## src/rtl/any1_agen_seq_if.sv

```systemverilog
// Request/result bundle for the any1_agen_seq address generator.
// The master drives requests and the result-ready strobe.
// The slave (the generator) returns request-ready, the effective address and the status flags.
interface any1_agen_seq_if #(
    parameter int AWID = 64,
    parameter int CNTW = 8
);
    logic            req_valid;
    logic            req_ready;
    logic [1:0]      mode;
    logic [AWID-1:0] base;
    logic [AWID-1:0] index;
    logic [AWID-1:0] disp;
    logic [2:0]      sc;
    logic [CNTW-1:0] cnt;
    logic [1:0]      size;
    logic [AWID-1:0] lim;
    logic            ea_valid;
    logic            ea_ready;
    logic [AWID-1:0] ea;
    logic            ea_last;
    logic            ea_misalign;
    logic            ea_oob;
    logic            busy;

    modport master (
        output req_valid, mode, base, index, disp, sc, cnt, size, lim, ea_ready,
        input  req_ready, ea_valid, ea, ea_last, ea_misalign, ea_oob, busy
    );

    modport slave (
        input  req_valid, mode, base, index, disp, sc, cnt, size, lim, ea_ready,
        output req_ready, ea_valid, ea, ea_last, ea_misalign, ea_oob, busy
    );
endinterface

```

## src/rtl/any1_agen_seq.sv

```systemverilog
// Effective-address generator.
// Modes: 00 base+disp, 01 base+disp+(index<<sc), 10 strided sequence, 11 behaves as 00.
// A strided request emits N = max(cnt,1) addresses, one per accepted output beat.
// The stride is stored once, and each following address is the previous one plus the stride.
// Optional feature: define ANY1_AGEN_BOUNDS_EN to flag every address above lim on ea_oob.
// Without that macro, ea_oob is tied low and lim is ignored.
module any1_agen_seq #(
    parameter int AWID = 64,
    parameter int CNTW = 8
) (
    input  logic           clk,
    input  logic           rst,
    any1_agen_seq_if.slave bus
);

    typedef enum logic {
        IDLE = 1'b0,
        GEN  = 1'b1
    } state_t;

    state_t          state;
    state_t          state_nxt;

    logic [AWID-1:0] ea_q;
    logic [AWID-1:0] stride_q;
    logic [CNTW-1:0] remain_q;
    logic [1:0]      size_q;
    logic            ea_valid_q;
    logic            ea_last_q;
    logic            ea_mis_q;
    logic            ea_oob_q;

    logic            req_ready_c;
    logic            accept;
    logic            beat;
    logic            multi;
    logic [AWID-1:0] scaled;
    logic [AWID-1:0] first_ea;
    logic [AWID-1:0] next_ea;
    logic            first_oob;
    logic            next_oob;

    // An address is misaligned when any of its low 'size' bits is set.
    function automatic logic misaligned(input logic [AWID-1:0] a, input logic [1:0] s);
        case (s)
            2'd0:    return 1'b0;
            2'd1:    return a[0];
            2'd2:    return |a[1:0];
            default: return |a[2:0];
        endcase
    endfunction

    assign scaled   = bus.index << bus.sc;
    assign multi    = (bus.mode == 2'b10) && (bus.cnt > CNTW'(1));
    assign first_ea = (bus.mode == 2'b01) ? (bus.base + bus.disp + scaled)
                                          : (bus.base + bus.disp);
    assign next_ea  = ea_q + stride_q;
    assign accept   = bus.req_valid && req_ready_c;
    assign beat     = ea_valid_q && bus.ea_ready;

`ifdef ANY1_AGEN_BOUNDS_EN
    logic [AWID-1:0] lim_q;

    // Keep the bound of the accepted request so every strided element is checked against it.
    always_ff @(posedge clk or negedge rst) begin
        if (!rst) begin
            lim_q <= '0;
        end else if (accept) begin
            lim_q <= bus.lim;
        end
    end

    assign first_oob = first_ea > bus.lim;
    assign next_oob  = next_ea > lim_q;
`else
    assign first_oob = 1'b0;
    assign next_oob  = 1'b0;
`endif

    // State register.
    always_ff @(posedge clk or negedge rst) begin
        if (!rst) begin
            state <= IDLE;
        end else begin
            state <= state_nxt;
        end
    end

    // Enter GEN only for multi-element strided requests, and leave when the final element is taken.
    always_comb begin
        state_nxt = state;
        case (state)
            IDLE: if (accept && multi)     state_nxt = GEN;
            GEN:  if (beat && ea_last_q)   state_nxt = IDLE;
            default:                       state_nxt = IDLE;
        endcase
    end

    // Handshake and status outputs.
    // A new request can enter only while idle and the result slot is free or draining.
    always_comb begin
        req_ready_c     = (state == IDLE) && (!ea_valid_q || bus.ea_ready);
        bus.req_ready   = req_ready_c;
        bus.busy        = (state == GEN) || ea_valid_q;
        bus.ea_valid    = ea_valid_q;
        bus.ea          = ea_q;
        bus.ea_last     = ea_last_q;
        bus.ea_misalign = ea_mis_q;
        bus.ea_oob      = ea_oob_q;
    end

    // Result datapath.
    // Load the first address on accept, step by the stored stride on each taken beat, and hold while stalled.
    always_ff @(posedge clk or negedge rst) begin
        if (!rst) begin
            ea_valid_q <= 1'b0;
            ea_q       <= '0;
            ea_last_q  <= 1'b0;
            ea_mis_q   <= 1'b0;
            ea_oob_q   <= 1'b0;
            stride_q   <= '0;
            remain_q   <= '0;
            size_q     <= '0;
        end else if (accept) begin
            ea_valid_q <= 1'b1;
            ea_q       <= first_ea;
            ea_last_q  <= !multi;
            ea_mis_q   <= misaligned(first_ea, bus.size);
            ea_oob_q   <= first_oob;
            stride_q   <= scaled;
            remain_q   <= multi ? (bus.cnt - CNTW'(1)) : '0;
            size_q     <= bus.size;
        end else if (beat) begin
            if (ea_last_q) begin
                ea_valid_q <= 1'b0;
            end else begin
                ea_q      <= next_ea;
                remain_q  <= remain_q - CNTW'(1);
                ea_last_q <= (remain_q == CNTW'(1));
                ea_mis_q  <= misaligned(next_ea, size_q);
                ea_oob_q  <= next_oob;
            end
        end
    end

endmodule

```

## src/flat_wrapper.sv

```systemverilog
// flat-port wrapper written by rule: the top's interface ports become plain ports
module any1_agen_seq_flat 
#(
    parameter int AWID = 64,
    parameter int CNTW = 8
)
  (clk, rst, bus_req_valid, bus_mode, bus_base, bus_index, bus_disp, bus_sc, bus_cnt, bus_size, bus_lim, bus_ea_ready, bus_req_ready, bus_ea_valid, bus_ea, bus_ea_last, bus_ea_misalign, bus_ea_oob, bus_busy);
  any1_agen_seq_if #(.AWID(AWID), .CNTW(CNTW)) bus_i ();
  input  logic clk;
  input  logic rst;
  input wire logic [$bits(bus_i.req_valid)-1:0] bus_req_valid;
  input wire logic [$bits(bus_i.mode)-1:0] bus_mode;
  input wire logic [$bits(bus_i.base)-1:0] bus_base;
  input wire logic [$bits(bus_i.index)-1:0] bus_index;
  input wire logic [$bits(bus_i.disp)-1:0] bus_disp;
  input wire logic [$bits(bus_i.sc)-1:0] bus_sc;
  input wire logic [$bits(bus_i.cnt)-1:0] bus_cnt;
  input wire logic [$bits(bus_i.size)-1:0] bus_size;
  input wire logic [$bits(bus_i.lim)-1:0] bus_lim;
  input wire logic [$bits(bus_i.ea_ready)-1:0] bus_ea_ready;
  output wire logic [$bits(bus_i.req_ready)-1:0] bus_req_ready;
  output wire logic [$bits(bus_i.ea_valid)-1:0] bus_ea_valid;
  output wire logic [$bits(bus_i.ea)-1:0] bus_ea;
  output wire logic [$bits(bus_i.ea_last)-1:0] bus_ea_last;
  output wire logic [$bits(bus_i.ea_misalign)-1:0] bus_ea_misalign;
  output wire logic [$bits(bus_i.ea_oob)-1:0] bus_ea_oob;
  output wire logic [$bits(bus_i.busy)-1:0] bus_busy;
  assign bus_i.req_valid = bus_req_valid;
  assign bus_i.mode = bus_mode;
  assign bus_i.base = bus_base;
  assign bus_i.index = bus_index;
  assign bus_i.disp = bus_disp;
  assign bus_i.sc = bus_sc;
  assign bus_i.cnt = bus_cnt;
  assign bus_i.size = bus_size;
  assign bus_i.lim = bus_lim;
  assign bus_i.ea_ready = bus_ea_ready;
  assign bus_req_ready = bus_i.req_ready;
  assign bus_ea_valid = bus_i.ea_valid;
  assign bus_ea = bus_i.ea;
  assign bus_ea_last = bus_i.ea_last;
  assign bus_ea_misalign = bus_i.ea_misalign;
  assign bus_ea_oob = bus_i.ea_oob;
  assign bus_busy = bus_i.busy;
  any1_agen_seq #(.AWID(AWID), .CNTW(CNTW)) u_core (.clk(clk), .rst(rst), .bus(bus_i));
endmodule
```

## config.mk

```make
export PLATFORM = ihp-sg13g2
export DESIGN_NAME = any1_agen_seq_flat
export DESIGN_NICKNAME = d
export VERILOG_FILES = /design/src/rtl/any1_agen_seq_if.sv /design/src/rtl/any1_agen_seq.sv /design/src/flat_wrapper.sv
export SDC_FILE = /design/constraint.sdc
export NUM_CORES = 1
export LEC_CHECK = 0
export CORE_AREA = 20 20 319 397
export CTS_CLUSTER_SIZE = 8
export DETAILED_ROUTE_END_ITERATION = 12
export DIE_AREA = 0 0 339 417
export DONT_BUFFER_PORTS = 1
export SLEW_MARGIN = 0
export SYNTH_ARGS = -nofsm -noshare
export SYNTH_HDL_FRONTEND = slang
export SYNTH_SLANG_ARGS = --single-unit
```

## constraint.sdc

```tcl
create_clock -name clk -period 4.8 [get_ports clk]
set_input_delay 0.48 -clock clk [delete_from_list [all_inputs] [get_ports clk]]
set_output_delay 0.48 -clock clk [all_outputs]
set_load 0.02 [all_outputs]
```

# == Word level (Yosys, flattened, before mapping) ==
# Cells that the tools add are included.
# totals
reg_bits,143
inputBits,275
out_inout_bits,70
elab_cells,70
# op_classes
n_addsub,5
magnitude_cmp,1
eq_ne,8
shifts,1
n_mux,25
n_bitwise,1
n_reduce_logical,20
# op_table
op,n
2-to-1 mux 64 bit,4
adder 64 bit,3
<< shifter 64 x 3 -> 64 bit,1
2-to-1 mux 8 bit,4
"subtractor 8 x 1 -> 8 bit, second input constant",2
2-to-1 mux 1 bit,14
"== test 8 x 1 -> 1 bit, second input constant",1
"> comparator 8 x 1 -> 1 bit, second input constant",1
"== test 2 x 1 -> 1 bit, second input constant",3
"== test 2 bit, second input constant",3
logical AND 1 bit,6
case mux 1 bit (3 select lines),2
OR reduction 3 bit,2
zero test 2 bit,2
AND reduction 2 bit,2
nonzero test 2 bit,2
OR reduction 2 bit,2
zero test 1 bit,2
logical OR 1 bit,2
"inequality test 2 bit, second input constant",1
case mux 1 bit (2 select lines),1
inverter 1 bit,1

# == Depth between registers and ports, before layout ==
# Gate-level depths: netlist of run 1.
# logic_depth
ltp_word,7
ltp_mapped,39
mapped_depth_nobuf,32

# == Worst setup path after synthesis of run 1 ==
# No wires, ideal clock.
# synth_path
path_kind,input -> register
from,input port bus_sc[1]
to,register u_core.ea_q[62] (netlist: u_core.bus.ea[62])
setup_ns,0.127
arrival_ns,4.514
required_ns,4.673
path_slack_ns,0.159
cell_stages,36
n_path_buf,5
cell_sequence,buf_1 > buf_4 > buf_2 > buf_2 > mux2_1 > mux2_1 > mux2_1 > buf_1 > inv_1 > or3_1 > a21oi_1 > nor4_2 > o21ai_1 > and2_1 > nand2b_1 > or3_1 > a221oi_1 > or3_2 > a221oi_1 > o21ai_1 > a21oi_2 > o21ai_1 > a22oi_1 > o21ai_1 > a21oi_2 > o21ai_1 > a21oi_2 > o21ai_1 > a21oi_2 > o21ai_1 > a21oi_2 > o21ai_1 > xor2_1 > nor2_1 > xnor2_1 > o21ai_1
# synth_between
elab_chain_cells,4
# synth_rtl
element,line,rtl
start: declaration,flat_wrapper.sv:16,input wire logic [$bits(bus_i.sc)-1:0] bus_sc;
<< shifter 64 x 3 -> 64 bit,any1_agen_seq.sv:53,assign scaled = bus.index << bus.sc;
adder 64 bit,any1_agen_seq.sv:55,assign first_ea = (bus.mode == 2'b01) ? (bus.base + bus.disp + scaled)
2-to-1 mux 64 bit,any1_agen_seq.sv:55,
2-to-1 mux 64 bit,any1_agen_seq.sv:124,end else if (accept) begin
end signal: assignment,any1_agen_seq.sv:126,ea_q <= first_ea;
end signal: assignment,any1_agen_seq.sv:137,ea_q <= next_ea;
end: declaration,any1_agen_seq.sv:24,logic [AWID-1:0] ea_q;
# Every way passes these cells.
# A chain may end at the register's enable or synchronous reset.

# == Worst setup path after layout of run 1 ==
# layout_path
from,input port bus_base[4]
to,register u_core.ea_q[62] (netlist: u_core.bus.ea[62])
# layout_between
elab_chain_cells,4
# layout_rtl
element,line,rtl
start: declaration,flat_wrapper.sv:13,input wire logic [$bits(bus_i.base)-1:0] bus_base;
adder 64 bit (*),"any1_agen_seq.sv:55, any1_agen_seq.sv:56",
adder 64 bit,any1_agen_seq.sv:55,
2-to-1 mux 64 bit (*),any1_agen_seq.sv:55,
2-to-1 mux 64 bit (*),any1_agen_seq.sv:124,
# Every way passes the cells marked *; elsewhere a longest branch is shown, timed or not.

==> results.py, run 1 <==
metrics = {
    "setup_path": {
        "crit_buf_inv": 8,
        "critPathMaxStageDelay_ns": 0.22,
        "cp_slowest_cell": "o21ai_1",
        "start_kind": "input pin",
        "arrival_ns": 4.95,
        "cp_common_cell": "o21ai_1",
        "r2r_slack_ns": 0.33,
        "path_class": "in -> reg",
        "critPathCaptureType": "register",
        "crit_fanout": 7,
        "cp_data_required_time_ns": 4.96,
        "crit_family": "compound AO/OA/AOI/OAI gates",
    },
    "sta": {
        "max_freq_mhz": 209,
        "skew_ns": 0.00733,
        "setup_violations": 0,
        "whs_ns": 0.293,
        "finalCritPeriodShare_pct": 99.9,
        "period_needed_ns": 4.79,
        "fin_ws_ns": 0.00705,
        "hold_violations": 0,
        "drv_slew": 0,
        "worstMarginPinSlew_ns": 0.563,
        "relSlewSlack_pct": 77.5,
        "tns_ns": 0,
        "drv_fanout": 1,
        "rsz0062_at_grt": "true",
    },
    "worst_hold_path": {
        "hold_class": "reg -> reg",
    },
    "synthesis": {
        "synth_area_mm2": 0.0388,
        "ys_ff_latch": 142,
        "synthesis.nets": 3538,
        "ys_warn_count": 1,
        "synth-seq-area-share_pct": 17.9,
        "ys_types": 42,
        "syn_avg_cell_area_um2": 11.9,
        "syn_inst": 3263,
        "synth_ff_type": "dfrbpq_1",
    },
    "power": {
        "p_leak_nw": 4510,
        "switching_share_pct": 37.1,
        "p_int_mw": 5.72,
        "powerDensity_mw_per_mm2": 215,
        "vdd_drop_max_uv": 6330,
        "p_sw_mw": 3.38,
        "power_frac_seq_pct": 34.2,
        "comb_power_share_pct": 43.5,
        "power_frac_clock_pct": 22.3,
    },
    "clock_network": {
        "cts_sinks": 142,
        "h-tree-depth": 5,
        "cts-root-buf": "buf_16",
        "clkTransAtPathRegs_ns": 0.02,
        "insertion_delay_ns": 0.30,
        "clock_path_buffers": 3,
        "cts_tree": "done",
        "ctsHoldBuffers": 0,
        "cts_buffers": 49,
    },
    "placement": {
        "gp_congestion": 0.554,
        "hpwl_um": 78500,
        "dp.cells": 3383,
        "portBuffers": 0,
        "dp_slack_ns": -0.390,
    },
    "drt": {
        "avgRoutedWirePerCell_um": 27.0,
        "totalWireLength_um": 94100,
        "ant_nets": 0,
        "drc_errors": 0,
        "dr.pass1.iters": 4,
        "drtIter0Drc": 1047,
        "vias_per_cell": 6.16,
        "vias": 21500,
    },
    "floorplanning": {
        "die_h_um": 417,
        "taps": 0,
        "std_cell_rows": 99,
        "dieWidth_um": 339,
        "core-area_mm2": 0.112,
        "boundaryPins": 345,
        "start_util_pct": 34.7,
        "dieArea_mm2": 0.141,
    },
    "global_routing": {
        "grt_usage_pct": 8.51,
        "grt_max_degree": 143,
        "antenna_found_initial": 0,
        "grt_overflow": 0,
        "grt_pass1_wl_um": 142000,
        "grt_pass1_vias": 20800,
    },
    "cells_and_area": {
        "antenna_cells": 0,
        "final_common_cell": "buf_1",
        "syn_to_final_growth_pct": 9.03,
        "fin_cells": 3492,
        "fill_cells": 7442,
        "layout-drive-gt1-share_pct": 4.81,
        "mostFrequentLayoutCells": "buf_1, nor2_1, o21ai_1",
        "fin_nets": 3755,
        "post-route-util_pct": 37.8,
    },
    "run": {
        "cap_viol_max_count": 0,
    },
    "status": {
        "violations": "max-fanout violations",
        "status": "complete, but fails checks",
    },
}
stage by stage:
| step | total power, mW | cell area, um^2 |
|---|---|---|
| global placement | 6.95 | 39500 |
| finish | 9.10 | 42300 |
| CTS | 9.10 | 41800 |
| detailed placement | 7.03 | 39500 |
| floorplan | 6.18 | 38800 |
| global route | 9.77 | 42300 |
timing repair:
action                                  4_1_cts  5_1_grt
endpoints found under the setup margin        3        7
setup buffers                                 1       45
pin swaps                                     1       71
gates resized for setup                       1       26
layer usage:
layer	vias to the layer above	global-route usage, %	routed length [um]
Metal3	394	14.7	45300
Metal5	-	0	0
Metal2	9708	19.7	46500
Metal1	11400	-	-
Metal4	0	0.103	2320
cell usage after synthesis (12+ instances only):
cell | number | share of area [%]
a21o_1 | 87 | 2.9
a21oi_1 | 245 | 5.7
a21oi_2 | 18 | 0.67
a221oi_1 | 48 | 1.8
a22oi_1 | 45 | 1.3
and2_1 | 105 | 2.5
and3_1 | 28 | 0.92
and4_1 | 12 | 0.45
buf_1 | 374 | 7.0
buf_2 | 47 | 1.1
buf_4 | 18 | 0.67
dfrbpq_1 | 142 | 18
inv_1 | 113 | 1.6
mux2_1 | 183 | 8.6
nand2_1 | 308 | 5.8
nand2b_1 | 57 | 1.3
nand3_1 | 69 | 1.6
nand3b_1 | 16 | 0.52
nand4_1 | 22 | 0.62
nor2_1 | 325 | 6.1
nor2b_1 | 35 | 0.82
nor3_1 | 74 | 1.7
nor4_1 | 29 | 0.81
o21ai_1 | 314 | 7.3
or2_1 | 57 | 1.3
or3_1 | 13 | 0.43
or4_1 | 15 | 0.56
xnor2_1 | 306 | 11
xor2_1 | 115 | 4.3
state kept, by name, summed over array words and instances (netlist names):
| signal | flops |
|---|---|
| u_core.bus.ea | 64 |
| u_core.stride_q | 64 |
| u_core.remain_q | 8 |
| u_core.size_q | 2 |
| u_core.bus.ea_last | 1 |
| u_core.bus.ea_misalign | 1 |
| u_core.bus.ea_valid | 1 |
| u_core.state | 1 |
cell families after synthesis:
family                    count (synthesis)  share of synthesized area, %
DFF                                     142                          17.9
xor gates and xnor gates                421                          15.8
muxes                                   191                          9.35
other                                     1                        0.0187
buffers and inverters                   556                          10.6
and+or+nand+nor                        1194                          26.6
AOI/OAI and AO/OA                       758                          19.7
path summary, 6_finish.rpt:
path	from	end	depth (start not counted)
min in group asynchronous	rst	u_core.bus.ea[52]	0
worst min register to register	u_core.remain_q[5]	u_core.remain_q[5]	2
worst min-delay path	u_core.remain_q[5]	u_core.remain_q[5]	2
worst max register to register	u_core.bus.ea[1]	u_core.bus.ea[63]	33
max in group asynchronous	rst	u_core.bus.ea[15]	0
worst max-delay path	bus_base[4]	u_core.bus.ea[62]	40
cell type report:
class / count / area (um^2) / area share [%]
Tie cell: 1 / 7.26 / 0.0172
Clock inverter: 14 / 76.2 / 0.180
Clock buffer: 49 / 2220 / 5.26
Multi-Input combinational cell: 2564 / 27800 / 65.8
Timing Repair Buffer: 609 / 4590 / 10.9
Sequential cell: 142 / 6960 / 16.5
Inverter: 113 / 617 / 1.46
worst min-delay path, stage by stage, from the launching register on:
cell and delay [ns]:
dfrbpq_1 0.18, nand3_1 0.04, o21ai_1 0.04
power groups by stage:
stage | Clock [mW] | Combinational [mW] | Sequential, mW
6_report | 2.03 | 3.96 | 3.11
5_1_grt | 2.11 | 4.43 | 3.23
3_3_place_gp | 0 | 3.80 | 3.14
2_1_floorplan | 0 | 3.53 | 2.65
3_5_place_dp | 0 | 3.87 | 3.16
4_1_cts | 2.05 | 3.90 | 3.15
(Power assumes the default switching activity.)
==> inputs of run 2 (changes only) <==
BUFFER_PORTS_ARGS = -buffer_cell sg13g2_buf_2   (was default)
DONT_BUFFER_PORTS = default   (was 1)
==> run 2 against run 1 <==
The flow finishes with violations (max-fanout violations, negative setup slack). Register-to-register slack worse by 0.02 ns. First-iteration DRC count decreased by 12%. Setup slack worse by 0.016 ns. Combinational power up 15%. Count of clock-buffer cells in the layout stayed put. Core utilization up 4.0 points. Critical path type unchanged.
==> results.py, run 2 (synthesis results as in run 1) <==
metrics = {
    "drt": {
        "totalWireLength_um": 96600,
        "avgRoutedWirePerCell_um": 24.5,
        "drc_errors": 0,
        "ant_nets": 0,
        "vias_per_cell": 5.80,
        "drtIter0Drc": 922,
        "dr.pass1.iters": 5,
        "vias": 22900,
    },
    "cells_and_area": {
        "fin_nets": 4208,
        "layout-drive-gt1-share_pct": 12.5,
        "syn_to_final_growth_pct": 20.5,
        "final_common_cell": "buf_1",
        "multiInputGateArea_mm2": 0.0279,
        "fill_cells": 7343,
        "antenna_cells": 0,
        "mostFrequentLayoutCells": "buf_1, buf_2, nor2_1",
        "regArea_mm2": 0.00696,
    },
    "global_routing": {
        "top_usage_layer": "Metal2",
        "grt_overflow": 0,
        "grt_pass1_vias": 22600,
        "metal2_usage_pct": 20.2,
        "grt_max_degree": 17,
        "grt_usage_pct": 8.66,
        "antenna_found_initial": 0,
        "grtUsagemetal3_pct": 15.0,
        "grt_pass1_wl_um": 147000,
        "use_metal4_pct": 0.0423,
    },
    "sta": {
        "fin_ws_ns": -0.00852,
        "setup_violations": 1,
        "relSlewSlack_pct": 71.5,
        "hold_violations": 0,
        "worstMarginPinSlew_ns": 0.714,
        "period_needed_ns": 4.81,
        "max_freq_mhz": 208,
        "rsz0062_at_grt": "true",
        "skew_ns": 0.0164,
        "drv_slew": 0,
        "whs_ns": 0.298,
        "drv_fanout": 1,
        "finalCritPeriodShare_pct": 100,
    },
    "clock_network": {
        "cts-root-buf": "buf_16",
        "insertion_delay_ns": 0.30,
        "clkTransAtPathRegs_ns": 0.02,
        "cts_buffers": 49,
        "cts_sinks": 142,
        "clock_path_buffers": 3,
        "h-tree-depth": 5,
        "ctsHoldBuffers": 0,
        "cts_tree": "done",
    },
    "power": {
        "power.total_mw": 9.47,
        "powerDensity_mw_per_mm2": 203,
        "vdd_drop_max_uv": 5820,
        "p_leak_nw": 4280,
    },
    "worst_hold_path": {
        "hold_class": "reg -> reg",
        "min-delay-start": "u_core.remain_q[4]",
    },
    "floorplanning": {
        "taps": 0,
        "dieWidth_um": 339,
        "std_cell_rows": 99,
        "die_h_um": 417,
        "start_util_pct": 34.7,
        "boundaryPins": 345,
        "core-area_mm2": 0.112,
        "dieArea_mm2": 0.141,
    },
    "setup_path": {
        "critPathMaxStageDelay_ns": 0.21,
        "r2r-start": "u_core.bus.ea[0]",
        "cp_slowest_cell": "a221oi_1",
        "r2r_cells": 32,
        "cp_common_cell": "o21ai_1",
        "path_class": "in -> reg",
        "critPathLaunch": "bus_disp[4]",
        "crit_fanout": 4,
        "worst_r2r_endpoint": "u_core.bus.ea[63]",
        "start_kind": "input pin",
        "endpoint": "u_core.bus.ea[62]",
        "cp_data_required_time_ns": 4.97,
        "critPathCaptureType": "register",
        "r2r_slack_ns": 0.31,
        "arrival_ns": 4.98,
    },
    "status": {
        "violations": "max-fanout violations, negative setup slack",
        "status": "complete, but fails checks",
    },
    "placement": {
        "hpwl_um": 82300,
        "gp_congestion": 0.552,
        "portBuffers": 279,
    },
    "run": {
        "cap_viol_max_count": 0,
    },
}
[run 2: changes by cell type in the layout (fill, tap and decap cells not counted), moves of 3 or more]
cell and change:
buf_1 +137, buf_16 +7, buf_2 +290, buf_4 +3
buf_8 +16, nor4_1 -5, nor4_2 +5
[run 2: worst min path at each step]
| stage | end | slack [ns] | cells after the start |
|---|---|---|---|
| floorplan | u_core.remain_q[4] | 0.27 | 2 |
| global placement | u_core.remain_q[6] | 0.28 | 2 |
| detailed placement | u_core.remain_q[4] | 0.29 | 2 |
| CTS | u_core.remain_q[4] | 0.30 | 2 |
| global route | u_core.size_q[0] | 0.29 | 2 |
| finish | u_core.remain_q[4] | 0.30 | 2 |
[run 2: through the flow]
stage / cell area (um^2) / worst slack [ns] / cells / setup TNS, ns / utilization, %
after CTS: 45800 / -0.0299 / 3897 / -0.0299 / 41.0
after floorplan: 38800 / 0.159 / 3263 / 0 / -
after global routing: 46700 / -0.421 / 3945 / -1.11 / 41.8
after global placement: 43400 / -0.400 / 3825 / -1.41 / 38.8
after detailed placement: 43400 / -0.459 / 3825 / -1.92 / 38.8
final: 46700 / -0.00852 / 3945 / -0.00852 / 41.8
[run 2: cell type report]
type | instances | share of cell area, %
clock buffer | 49 | 4.76
clock inverter | 14 | 0.163
inverter | 113 | 1.32
multi-input combinational | 2564 | 59.7
sequential | 142 | 14.9
tie | 1 | 0.0155
timing repair buffer | 1062 | 19.2
[run 2: worst max-delay path, delay by kind of cell]
kind | cells | cell delay, ns
buffers and inverters | 6 | 0.61
xor gates and xnor gates | 3 | 0.35
and+or+nand+nor | 8 | 0.86
AOI/OAI and AO/OA | 21 | 2.68
[run 2: power by group]
group / total (mW) / switching [mW] / internal (mW)
Clock: 2.03 / 0.540 / 1.49
Sequential: 2.88 / 0.507 / 2.37
Combinational: 4.57 / 2.47 / 2.09
Total: 9.47 / 3.52 / 5.95
[run 2: what timing repair did]
item | 4_1_cts | 5_1_grt
endpoints found under the setup margin | 4 | 7
pin swaps | 21 | 110
setup buffers | 9 | 50
gates resized for setup | 6 | 63
[run 2: layer usage]
metal | part of all wire [%] | up-vias | wire [um]
Metal1 | - | 12300 | -
Metal2 | 50 | 10100 | 47900
Metal4 | 3.0 | 0 | 2870
Metal3 | 47 | 428 | 45800
Metal5 | 0 | - | 0
